==> src/rtl/fifo_pkg.sv <==
// fifo_pkg: shared definitions for the asynchronous FIFO pointer controllers.
//   SIDE_WR / SIDE_RD : values for the SIDE parameter of fifo_gray_ptr.
//   ptr_word_t        : wide container used by the width-generic Gray helper.
//   bin2gray(x)       : binary to reflected Gray code, (x >> 1) ^ x.
package fifo_pkg;

  localparam int SIDE_WR    = 0;
  localparam int SIDE_RD    = 1;
  localparam int PTR_WORD_W = 32;

  typedef logic [PTR_WORD_W-1:0] ptr_word_t;

  // Callers zero-extend into ptr_word_t and truncate the result back to their
  // pointer width; the low bits are unaffected by the extension.
  function automatic ptr_word_t bin2gray(input ptr_word_t x);
    return (x >> 1) ^ x;
  endfunction

endpackage

==> src/rtl/fifo_gray_ptr_gray_to_bin.sv <==
// gray_to_bin: combinational Gray-to-binary converter (prefix XOR from the MSB).
// Parameters:
//   WIDTH : code width.
// Ports:
//   gray  : input Gray code.
//   bin   : binary equivalent; bin[WIDTH-1] = gray[WIDTH-1],
//           bin[i] = bin[i+1] ^ gray[i].
module gray_to_bin #(
  parameter int WIDTH = 4
) (
  input  logic [WIDTH-1:0] gray,
  output logic [WIDTH-1:0] bin
);

  always_comb begin
    logic run;
    run = 1'b0;
    bin = '0;
    for (int unsigned k = 0; k < WIDTH; k++) begin
      run = run ^ gray[WIDTH-1-k];
      bin[WIDTH-1-k] = run;
    end
  end

endmodule

==> src/rtl/fifo_gray_ptr.sv <==
// fifo_gray_ptr: pointer/flag controller for one side of an asynchronous FIFO.
// One instance lives in each clock domain. It owns the binary pointer, drives
// the RAM address, exports a registered Gray pointer for the other domain and
// produces full (write side) or empty (read side) from the synchronised
// opposite Gray pointer.
// Optional feature: define FIFO_PTR_LEVEL_EN to add the registered occupancy
// output `level` (and the Gray-to-binary converter it needs).
// Parameters:
//   ADDR_WIDTH : RAM address width (>= 2); pointers are ADDR_WIDTH+1 bits.
//   SIDE       : SIDE_WR (0) = write side, SIDE_RD (1) = read side.
// Ports:
//   CLK           : domain clock, rising edge.
//   RST           : asynchronous active-low reset.
//   inc           : write/read request this cycle.
//   sync_gray_ptr : opposite-side Gray pointer after the 2-FF synchroniser.
//   accept        : inc & ~flag, the operation happens this cycle.
//   addr          : RAM address (low bits of the binary pointer, pre-increment).
//   gray_ptr      : registered Gray pointer for the other domain.
//   flag          : registered full (write side) or empty (read side).
//   level         : registered occupancy 0..2^ADDR_WIDTH (FIFO_PTR_LEVEL_EN only).
module fifo_gray_ptr
  import fifo_pkg::*;
#(
  parameter int ADDR_WIDTH = 3,
  parameter int SIDE       = SIDE_WR
) (
  input  logic                  CLK,
  input  logic                  RST,
  input  logic                  inc,
  input  logic [ADDR_WIDTH:0]   sync_gray_ptr,
  output logic                  accept,
  output logic [ADDR_WIDTH-1:0] addr,
  output logic [ADDR_WIDTH:0]   gray_ptr,
  output logic                  flag
`ifdef FIFO_PTR_LEVEL_EN
  ,
  output logic [ADDR_WIDTH:0]   level
`endif
);

  localparam int   PW       = ADDR_WIDTH + 1;
  localparam logic FLAG_RST = (SIDE == SIDE_RD);

  logic [ADDR_WIDTH:0] bin;
  logic [ADDR_WIDTH:0] bin_next;
  logic [ADDR_WIDTH:0] gray_next;
  logic                flag_next;

  assign accept    = inc & ~flag;
  assign addr      = bin[ADDR_WIDTH-1:0];
  assign bin_next  = bin + PW'(accept);
  assign gray_next = PW'(bin2gray(ptr_word_t'(bin_next)));

  // Full: the write pointer is exactly one lap ahead, which in Gray code means
  // the two MSBs are inverted and the rest match. Empty: pointers are equal.
  generate
    if (SIDE == SIDE_RD) begin : g_rd
      assign flag_next = (gray_next == sync_gray_ptr);
    end else begin : g_wr
      assign flag_next = (gray_next == {~sync_gray_ptr[ADDR_WIDTH:ADDR_WIDTH-1],
                                        sync_gray_ptr[ADDR_WIDTH-2:0]});
    end
  endgenerate

  always_ff @(posedge CLK or negedge RST) begin
    if (!RST) begin
      bin      <= '0;
      gray_ptr <= '0;
      flag     <= FLAG_RST;
    end else begin
      bin      <= bin_next;
      gray_ptr <= gray_next;
      flag     <= flag_next;
    end
  end

`ifdef FIFO_PTR_LEVEL_EN
  logic [ADDR_WIDTH:0] sync_bin;

  gray_to_bin #(.WIDTH(PW)) u_sync_g2b (
    .gray (sync_gray_ptr),
    .bin  (sync_bin)
  );

  always_ff @(posedge CLK or negedge RST) begin
    if (!RST) begin
      level <= '0;
    end else if (SIDE == SIDE_RD) begin
      level <= sync_bin - bin_next;
    end else begin
      level <= bin_next - sync_bin;
    end
  end
`endif

endmodule

==> config.mk <==
export PLATFORM = ihp-sg13g2
export DESIGN_NAME = fifo_gray_ptr
export DESIGN_NICKNAME = d
export VERILOG_FILES = /design/src/rtl/fifo_pkg.sv /design/src/rtl/fifo_gray_ptr_gray_to_bin.sv /design/src/rtl/fifo_gray_ptr.sv
export SDC_FILE = /design/constraint.sdc
export NUM_CORES = 1
export LEC_CHECK = 0
export BUFFER_PORTS_ARGS = -buffer_cell sg13g2_buf_2
export CAP_MARGIN = 20
export CELL_PAD_IN_SITES_DETAIL_PLACEMENT = 0
export CELL_PAD_IN_SITES_GLOBAL_PLACEMENT = 1
export CORE_AREA = 25 25 88 91
export CTS_BUF_LIST = sg13g2_buf_8 sg13g2_buf_16
export CTS_CLUSTER_SIZE = 4
export DETAILED_ROUTE_END_ITERATION = 6
export DIE_AREA = 0 0 113 116
export PLACE_DENSITY_LB_ADDON = 0.1
export SLEW_MARGIN = 10
export SYNTH_ARGS = -nofsm -noshare
export SYNTH_HDL_FRONTEND = slang
export SYNTH_SLANG_ARGS = --single-unit
==> constraint.sdc <==
create_clock -name CLK -period 1.35 [get_ports CLK]
set_clock_uncertainty 0.2 [all_clocks]
set_input_delay 0.135 -clock CLK [delete_from_list [all_inputs] [get_ports CLK]]
set_output_delay 0.135 -clock CLK [all_outputs]
set_load 0.02 [all_outputs]
==> flow_summary_export.csv, run 1 <==
group,metric,value,unit
status,status,"finished, final reports clean",
sta,setup_total_negative_slack,0,ns
logic_synthesis,synth.distinct_cells,18,
sta,hold_slack,0.0226,ns
sta,finalSetupViolations,0,
sta,min_period_over_period,88.1,%
drt,drcViolationCount,0,
sta,fanout_violations,0,
worst_hold_path,min-delay-path-class,"input pin to flip-flop",
final_layout,num-fill-cells,292,
logic_synthesis,synth.cell_area,738,µm²
placement,dpl.cell_count,57,
sta,timing_worst_slew_pin_value,0.209,ns
final_layout,finish.instance_area,974,µm²
placement,dp_slack,0.159,ns
sta,fin_ws,0.160,ns
power_and_ir_drop,total_leakage_power,192,nW
worst_hold_path,worstHoldPathCells,3,
logic_synthesis,netlist.area_leader.share,53.1,%
logic_synthesis,synth_compound_gate_area_share,6.14,%
critical_path,cp_data_arrival_time,0.99,ns
global_routing,grt_antenna_before_repair,0,
floorplanning,floorplan.io_pins,16,
clock_tree,clock_tree.root_cell,"sg13g2_buf_8",
final_layout,finish.utilization,24.3,%
floorplanning,effective_utilization_at_floorplan,18.4,%
clock_tree,cts_resized,0,
clock_tree,cts_buffer_depth,2,
logic_synthesis,postSynthAreaPerCell,19.4,µm²
logic_synthesis,yosys_warnings,1,
logic_synthesis,yosys.area.top_type,"sg13g2_dfrbpq_1",
worst_hold_path,whs_endpoint,"flag$_DFF_PN0_",
clock_tree,cts_post_setup_buffers_inserted,0,
sta,fin_hold_viols,0,
clock_tree,cts_clk_pin_slew_worst_paths,0.02,ns
logic_synthesis,synthesis.nets,45,
logic_synthesis,post_synth_mux_area_share,0,%
placement,gpl.final_weighted_congestion,0.505,
logic_synthesis,synth_comb_area_leader,"XOR/XNOR gates",
placement,placement.io_buffers,15,
power_and_ir_drop,fin_total_pwr,1.27,mW
floorplanning,floorplan.die.width,113,µm
critical_path,path_max_fanout,4,
floorplanning,number_of_well_taps,0,
floorplanning,die_h,116,µm
critical_path,reg2reg_setup_slack,0.16,ns
critical_path,critical_path_required,1.15,ns
placement,dp_hpwl,1.34,mm
critical_path,end_kind,"flip-flop",
logic_synthesis,synthCells,38,
critical_path,worst_r2r_startpoint,"flag$_DFF_PN0_",
global_routing,first_global_vias,371,
clock_tree,cts.sink_count,8,
clock_tree,cts_tree,"built",
run,cap_viol_max_count,0,
floorplanning,placeableCoreArea,4010,µm²
logic_synthesis,ys_seq_elements,8,
drt,route.final.wire_length,1.62,mm
final_layout,drive_above_1_share,31.7,%
global_routing,gr-total-overflow,0,
critical_path,crit-reg2reg-capture,"flag$_DFF_PN0_",
critical_path,timing.reg2reg.worst_path_depth,5,
floorplanning,fp.dieArea,13100,µm²
drt,avgViaCountPerCell,5.17,
drt,average_wire_per_standard_cell,27.0,µm
floorplanning,std_cell_rows,17,
logic_synthesis,synth_simple_gate_area_share,17.4,%
global_routing,global_route.usage.total,1.92,%
worst_hold_path,hold_path_startpoint,"sync_gray_ptr[2]",
critical_path,timing_worst_setup_path_type,"flip-flop to flip-flop",
final_layout,layout.nets,69,
clock_tree,worst_skew_pair.late_latency,0.12,ns
sta,max_freq,0.841,GHz
drt,drt_iter0_drcs,22,
final_layout,final_cell_count_without_fillers,60,
drt,number_of_vias_after_detailed_routing,310,
sta,finalMaxSlewViolations,0,
logic_synthesis,share_of_the_synthesized_netlist_area_taken_by_xor_and_xnor_gates,21.6,%
global_routing,first_pass_grt_wire_length,2.53,mm
sta,max-slew-margin-rel,91.7,%
clock_tree,cts-htree-levels,1,
final_layout,antenna_cells_inserted,0,
critical_path,crit_path_start_kind,"flip-flop",
drt,remaining_number_of_nets_flagged_by_the_antenna_check_after_routing,0,
sta,unrepaired_setup_endpoints_after_global_routing,"no",
sta,timing.final.crit_period,1.19,ns
clock_tree,cts_made_buffers,3,
logic_synthesis,synth_sequential_area_ratio,53.1,%
drt,drt-pass1-iter-count,2,
clock_tree,cts-hold-fix-buffers,0,
power_and_ir_drop,pwr_density_cell,1300,nW/µm²
logic_synthesis,synthTopCellsByArea,"sg13g2_dfrbpq_1 53%, sg13g2_xnor2_1 14%, sg13g2_xor2_1 7.9%, sg13g2_nor3_1 3.7%, sg13g2_nand3b_1 3.4%",
power_and_ir_drop,worst_ir_drop_vdd,9.63,mV
placement,placed_cell_area,904,µm²
final_layout,area_growth_syn_to_layout,31.9,%
global_routing,grt_max_degree,9,
[critical path, cell delays in order, from the launching register on]
cell	delay (ns)
sg13g2_dfrbpq_1	0.19
sg13g2_nand3b_1	0.20
sg13g2_xor2_1	0.15
sg13g2_a21o_1	0.13
sg13g2_a221oi_1	0.14
sg13g2_nor3_1	0.06
[metal layers]
metal	part of all wire [%]	global-route usage (%)	wire length (µm)	vias up
Metal5	0	0	0	-
Metal4	0.062	0	1	0
Metal3	51	3.64	823	2
Metal2	49	4.04	796	129
Metal1	-	-	-	179
[sequential cells by signal (all words and copies together), names as in the netlist]
register	cells
flag	1
bin	4
gray_ptr	3
[synth_stat cells]
cell type	n
sg13g2_dfrbpq_1	8
sg13g2_xnor2_1	7
sg13g2_xor2_1	4
sg13g2_nor3_1	3
sg13g2_a21oi_1	2
sg13g2_nand3b_1	2
sg13g2_a21o_1	1
sg13g2_a221oi_1	1
sg13g2_and2_1	1
sg13g2_buf_1	1
sg13g2_inv_1	1
sg13g2_nand2_1	1
sg13g2_nand2b_1	1
sg13g2_nand3_1	1
sg13g2_nor2_1	1
sg13g2_nor2b_1	1
sg13g2_nor2b_2	1
sg13g2_or3_1	1
[placed cells by master, fill, tap and decap left out, drive strengths merged]
master,n
nor2,1
xnor2,7
a21o,1
nand2b,1
nand2,1
nand3,1
dfrbpq,8
nor3,3
inv,1
or3,1
nor2b,2
a221oi,1
nand3b,2
and2,1
xor2,4
buf,23
a21oi,2
[cells by family after synthesis]
kind of cell,after synthesis
compound gates,4
buf+inv,2
flops,8
simple gates,13
xor+xnor,11
[area by class of cell]
type | count | area, µm² | share of cell area (%)
clock buffers | 3 | 70.8 | 7.26
inverters | 1 | 5.44 | 0.559
multi-input cells | 28 | 334 | 34.3
flip-flops and latches | 8 | 392 | 40.2
repair buffers | 20 | 172 | 17.7
[how the worst max path moves through the flow]
stage | start | end | slack [ns]
final | flag$_DFF_PN0_ | flag$_DFF_PN0_ | 0.16
after floorplan | bin[0]$_DFF_PN0_ | flag$_DFF_PN0_ | 0.14
after CTS | bin[0]$_DFF_PN0_ | flag$_DFF_PN0_ | 0.15
after global placement | bin[0]$_DFF_PN0_ | flag$_DFF_PN0_ | 0.14
after detailed placement | flag$_DFF_PN0_ | flag$_DFF_PN0_ | 0.16
after global routing | flag$_DFF_PN0_ | flag$_DFF_PN0_ | 0.05
[where the power goes]
part	total, mW	switching (mW)	internal, mW
logic	0.503	0.272	0.231
registers	0.533	0.0382	0.495
clock network	0.230	0.0666	0.163
Note: power is estimated with default switching activity, not from simulation.
==> run 2: changes to the inputs <==
Settings changed: MAX_ROUTING_LAYER set to Metal4, PLACE_DENSITY set to 0.44, PLACE_DENSITY_LB_ADDON 0.1 to not set.
==> run 2 against run 1 <==
  * Cell count fell by 3.3%
  * Wire length down 4.4%
  * Worst setup slack got worse by 0.0028 ns
  * Via count fell by 2.9%
  * Sequential cell count unchanged
==> flow_summary_export.csv, run 2 (same netlist as run 1, synthesis figures left out) <==
group,metric,value,unit
sta,fin_ws,0.157,ns
final_layout,drive_above_1_share,32.8,%
clock_tree,cts_made_buffers,3,
sta,finalMaxSlewViolations,0,
final_layout,layout.nets,67,
sta,max-slew-margin-rel,92.0,%
final_layout,num-fill-cells,291,
drt,avgViaCountPerCell,5.19,
global_routing,first_global_vias,308,
sta,fin_hold_viols,0,
power_and_ir_drop,total_leakage_power,193,nW
clock_tree,worst_skew_pair.late_latency,0.12,ns
sta,finalSetupViolations,0,
run,cap_viol_max_count,0,
floorplanning,fp.dieArea,13100,µm²
final_layout,mostFrequentLayoutCells,"15 x sg13g2_buf_2, 8 x sg13g2_dfrbpq_1, 7 x sg13g2_xnor2_1, 4 x sg13g2_xor2_1",
critical_path,path_max_fanout,5,
global_routing,grt_max_degree,9,
critical_path,critical_path_required,1.15,ns
critical_path,end_kind,"flip-flop",
clock_tree,cts_buffer_depth,2,
power_and_ir_drop,worst_ir_drop_vdd,4.58,mV
drt,average_wire_per_standard_cell,26.7,µm
clock_tree,cts-htree-levels,1,
sta,timing.final.crit_period,1.19,ns
drt,drt_iter0_drcs,33,
global_routing,grt_antenna_before_repair,0,
drt,drt-pass1-iter-count,2,
critical_path,timing_worst_setup_path_type,"flip-flop to flip-flop",
power_and_ir_drop,fin_total_pwr,1.25,mW
drt,drcViolationCount,0,
final_layout,mostFrequentLayoutCell,"sg13g2_buf_2",
drt,routed-wl-metal3,747,µm
placement,dp_slack,0.142,ns
clock_tree,cts.sink_count,8,
drt,number_of_vias_after_detailed_routing,301,
worst_hold_path,min-delay-path-class,"input pin to flip-flop",
drt,wl_metal4,0,µm
final_layout,finish.utilization,23.9,%
power_and_ir_drop,pwr_density_cell,1300,nW/µm²
final_layout,finish.instance_area,960,µm²
final_layout,reg.largest.list,"bin x4, gray_ptr x3, flag x1",
clock_tree,cts_tree,"built",
critical_path,crit_path_start_kind,"flip-flop",
floorplanning,number_of_well_taps,0,
final_layout,area_growth_syn_to_layout,30.0,%
floorplanning,placeableCoreArea,4010,µm²
sta,timing_worst_slew_pin_value,0.200,ns
global_routing,first_pass_grt_wire_length,2.15,mm
clock_tree,cts_resized,0,
placement,placement.io_buffers,15,
clock_tree,cts-hold-fix-buffers,0,
drt,route.final.wire_length,1.55,mm
sta,hold_slack,0.0193,ns
critical_path,cp_data_arrival_time,0.99,ns
drt,metal2_wire_length,801,µm
sta,setup_total_negative_slack,0,ns
global_routing,global_route.usage.total,2.21,%
drt,remaining_number_of_nets_flagged_by_the_antenna_check_after_routing,0,
floorplanning,die_h,116,µm
placement,placed_cell_area,889,µm²
floorplanning,floorplan.die.width,113,µm
status,status,"finished, final reports clean",
final_layout,max_flop_register,"bin",
floorplanning,std_cell_rows,17,
drt,top_layer_used,"Metal3",
placement,gpl.final_weighted_congestion,0.635,
final_layout,final_cell_count_without_fillers,58,
sta,unrepaired_setup_endpoints_after_global_routing,"no",
clock_tree,cts_clk_pin_slew_worst_paths,0.02,ns
sta,max_freq,0.839,GHz
sta,fanout_violations,0,
floorplanning,effective_utilization_at_floorplan,18.4,%
placement,dp_hpwl,1.26,mm
final_layout,largest_register_ff_count,4,
placement,dpl.cell_count,55,
clock_tree,clock_tree.root_cell,"sg13g2_buf_8",
clock_tree,cts_post_setup_buffers_inserted,0,
floorplanning,floorplan.io_pins,16,
global_routing,gr-total-overflow,0,
sta,min_period_over_period,88.3,%
final_layout,antenna_cells_inserted,0,
-- run 2: changes by cell type in the layout (fill, tap and decap cells not counted), sizes merged --
| cell | previous run | this run |
|---|---|---|
| buf | 23 | 21 |
-- run 2: path summary, 6_finish.rpt --
path / start / endpoint / slack, ns / depth (start not counted)
setup / recovery: bin[3]$_DFF_PN0_ / flag$_DFF_PN0_ / 0.16 / 5
hold / removal: sync_gray_ptr[2] / flag$_DFF_PN0_ / 0.02 / 3
setup reg to reg: bin[3]$_DFF_PN0_ / flag$_DFF_PN0_ / 0.16 / 5
hold reg to reg: bin[3]$_DFF_PN0_ / bin[3]$_DFF_PN0_ / 0.13 / 1
max in group asynchronous: RST / gray_ptr[1]$_DFF_PN0_ / 0.85 / 1
min in group asynchronous: RST / gray_ptr[2]$_DFF_PN0_ / 0.08 / 1
-- run 2: power breakdown --
part / switching, mW / internal [mW] / total (mW)
Combinational: 0.244 / 0.223 / 0.467
Clock: 0.0590 / 0.163 / 0.222
Sequential: 0.0627 / 0.495 / 0.558
Total: 0.366 / 0.881 / 1.25
-- run 2: final cells by class --
cell class / instances / area [µm²] / share of cell area (%)
clock buffers: 3 / 70.8 / 7.37
flip-flops and latches: 8 / 392 / 40.8
multi-input cells: 28 / 334 / 34.8
inverters: 1 / 5.44 / 0.567
repair buffers: 18 / 158 / 16.4
-- run 2: worst max-delay path: stages, from the launching register on --
cell and delay (ns):
sg13g2_dfrbpq_1 0.22, sg13g2_xnor2_1 0.21, sg13g2_xor2_1 0.11, sg13g2_a21o_1 0.13, sg13g2_a221oi_1 0.15, sg13g2_nor3_1 0.06
-- run 2: per-layer routing --
| metal | vias up | GRT usage (%) |
|---|---|---|
| Metal5 | - | - |
| Metal4 | 0 | 0 |
| Metal3 | 0 | 2.94 |
| Metal2 | 125 | 3.52 |
| Metal1 | 176 | - |
==> run 3: changes to the inputs <==
Settings changed: SETUP_SLACK_MARGIN set to 0.5.
==> run 3 against run 2 <==
  * Total power rose by 9.4%
  * Die area did not move
  * Largest power group is now combinational logic
  * Largest cell class unchanged
  * Design area rose by 12%
  * Critical endpoint unchanged
  * Non-clock buffer count rose by 11
  * Combinational power rose by 22%
  * Wire length rose by 14%
  * Sequential power rose by 1%
  * Sequential cell count did not move
==> flow_summary_export.csv, run 3 (same netlist as run 1, synthesis figures left out) <==
group,metric,value,unit
placement,dp_hpwl,1.24,mm
critical_path,cp_slowest_cell,"sg13g2_dfrbpq_2",
global_routing,global_route.usage.total,2.74,%
critical_path,worst_path_most_repeated_cell,"sg13g2_xnor2_1",
final_layout,layout.nets,78,
sta,max_freq,0.891,GHz
global_routing,first_global_vias,373,
placement,gpl.final_weighted_congestion,0.596,
floorplanning,die_h,116,µm
status,status,"finished, final reports clean",
power_and_ir_drop,worst_ir_drop_vdd,2.83,mV
sta,finalMaxSlewViolations,0,
final_layout,reg.largest.list,"bin x4, gray_ptr x3, flag x1",
placement,placement.io_buffers,15,
final_layout,largest_register_ff_count,4,
critical_path,path_max_fanout,3,
clock_tree,cts.sink_count,8,
sta,fanout_violations,0,
clock_tree,cts-htree-levels,1,
final_layout,finish.utilization,26.9,%
final_layout,area_growth_syn_to_layout,46.2,%
critical_path,critical_path_required,1.14,ns
sta,unrepaired_setup_endpoints_after_global_routing,"yes",
drt,avgViaCountPerCell,5.09,
clock_tree,clock_tree.root_cell,"sg13g2_buf_8",
drt,drt_iter0_drcs,27,
floorplanning,placeableCoreArea,4010,µm²
global_routing,gr-total-overflow,0,
power_and_ir_drop,pwr_density_cell,1260,nW/µm²
sta,setup_total_negative_slack,0,ns
drt,drcViolationCount,0,
drt,average_wire_per_standard_cell,25.6,µm
sta,finalSetupViolations,0,
global_routing,grt_max_degree,9,
clock_tree,worst_skew_pair.late_latency,0.12,ns
sta,timing_worst_slew_pin_value,0.154,ns
power_and_ir_drop,total_leakage_power,186,nW
final_layout,multi_input_area,347,µm²
sta,hold_slack,0.0226,ns
worst_hold_path,min-delay-path-class,"input pin to flip-flop",
critical_path,timing_worst_setup_path_type,"flip-flop to flip-flop",
drt,remaining_number_of_nets_flagged_by_the_antenna_check_after_routing,0,
global_routing,first_pass_grt_wire_length,2.59,mm
critical_path,crit_path_start_kind,"flip-flop",
final_layout,mostFrequentLayoutCell,"sg13g2_buf_2",
final_layout,num-fill-cells,295,
final_layout,max_flop_register,"bin",
floorplanning,std_cell_rows,17,
sta,max-slew-margin-rel,93.8,%
floorplanning,number_of_well_taps,0,
final_layout,finish.instance_area,1080,µm²
critical_path,cp_num_cells,6,
clock_tree,cts-hold-fix-buffers,0,
critical_path,cp_data_arrival_time,0.92,ns
critical_path,critical_path_cell_by_cell,"buf_1 > and2_1 > a21oi_2 > xnor2_1 > xnor2_1 > nor3_1",
sta,timing.final.crit_period,1.12,ns
final_layout,mostFrequentLayoutCells,"16 x sg13g2_buf_2, 12 x sg13g2_buf_1, 7 x sg13g2_xnor2_1, 5 x sg13g2_dfrbpq_2",
run,cap_viol_max_count,0,
drt,route.final.wire_length,1.77,mm
final_layout,antenna_cells_inserted,0,
floorplanning,fp.dieArea,13100,µm²
drt,number_of_vias_after_detailed_routing,351,
critical_path,end_kind,"flip-flop",
clock_tree,cts_buffer_depth,2,
worst_hold_path,worstHoldPathCells,3,
floorplanning,floorplan.die.width,113,µm
drt,drt-pass1-iter-count,4,
sta,fin_hold_viols,0,
critical_path,timing.reg2reg.worst_path_depth,6,
clock_tree,cts_clk_pin_slew_worst_paths,0.02,ns
clock_tree,cts_tree,"built",
final_layout,final-seq-area,401,µm²
global_routing,grt_antenna_before_repair,0,
placement,placed_cell_area,887,µm²
final_layout,drive_above_1_share,40.6,%
floorplanning,effective_utilization_at_floorplan,18.4,%
sta,min_period_over_period,83.1,%
floorplanning,floorplan.io_pins,16,
critical_path,worst_path_largest_cell_delay,0.18,ns
critical_path,critical_path.top_delay_family,"XOR/XNOR gates",
clock_tree,cts_made_buffers,3,
critical_path,crit_buf_inv,1,
==> run 3: layout make-up <==
type	instances	share of cell area, %
repair buffers	29	23.7
clock buffers	3	6.55
multi-input cells	28	32.1
inverters	1	0.504
flip-flops and latches	8	37.1
==> run 3: tightest hold or removal path: stages <==
cell	delay, ns
sg13g2_buf_2	0.06
sg13g2_xnor2_1	0.08
sg13g2_nor3_1	0.04
==> run 3: repair_timing <==
action | 4_1_cts | 5_1_grt
endpoints found under the setup margin | 8 | 12
resized for setup | 3 | 2
setup buffers | 12 | 1
pin swaps | 5 | 3
==> run 3: power by group <==
group / switching (mW) / total (mW) / internal (mW)
sequential: 0.0571 / 0.566 / 0.509
combinational: 0.281 / 0.569 / 0.289
clock: 0.0658 / 0.229 / 0.163
==> run 3: path summary, 6_finish.rpt <==
path / startpoint / end / slack (ns)
setup / recovery: bin[0]$_DFF_PN0_ / flag$_DFF_PN0_ / 0.23
hold / removal: sync_gray_ptr[2] / flag$_DFF_PN0_ / 0.02
setup reg to reg: bin[0]$_DFF_PN0_ / flag$_DFF_PN0_ / 0.23
hold reg to reg: bin[2]$_DFF_PN0_ / bin[2]$_DFF_PN0_ / 0.11
max in group asynchronous: RST / gray_ptr[2]$_DFF_PN0_ / 0.85
min in group asynchronous: RST / gray_ptr[1]$_DFF_PN0_ / 0.07
==> run 3: metal layers <==
layer,track usage (%),wire [µm]
Metal5,-,0
Metal3,2.60,689
Metal2,5.66,1050
Metal4,0,32
==> run 3: per-stage QoR <==
step	power, mW	setup WS (ns)	std cells
final	1.36	0.228	69
after detailed placement	1.05	0.161	53
after global placement	1.06	0.181	53
after CTS	1.35	0.215	68
after global routing	1.46	0.154	69
after floorplan	0.886	0.207	38
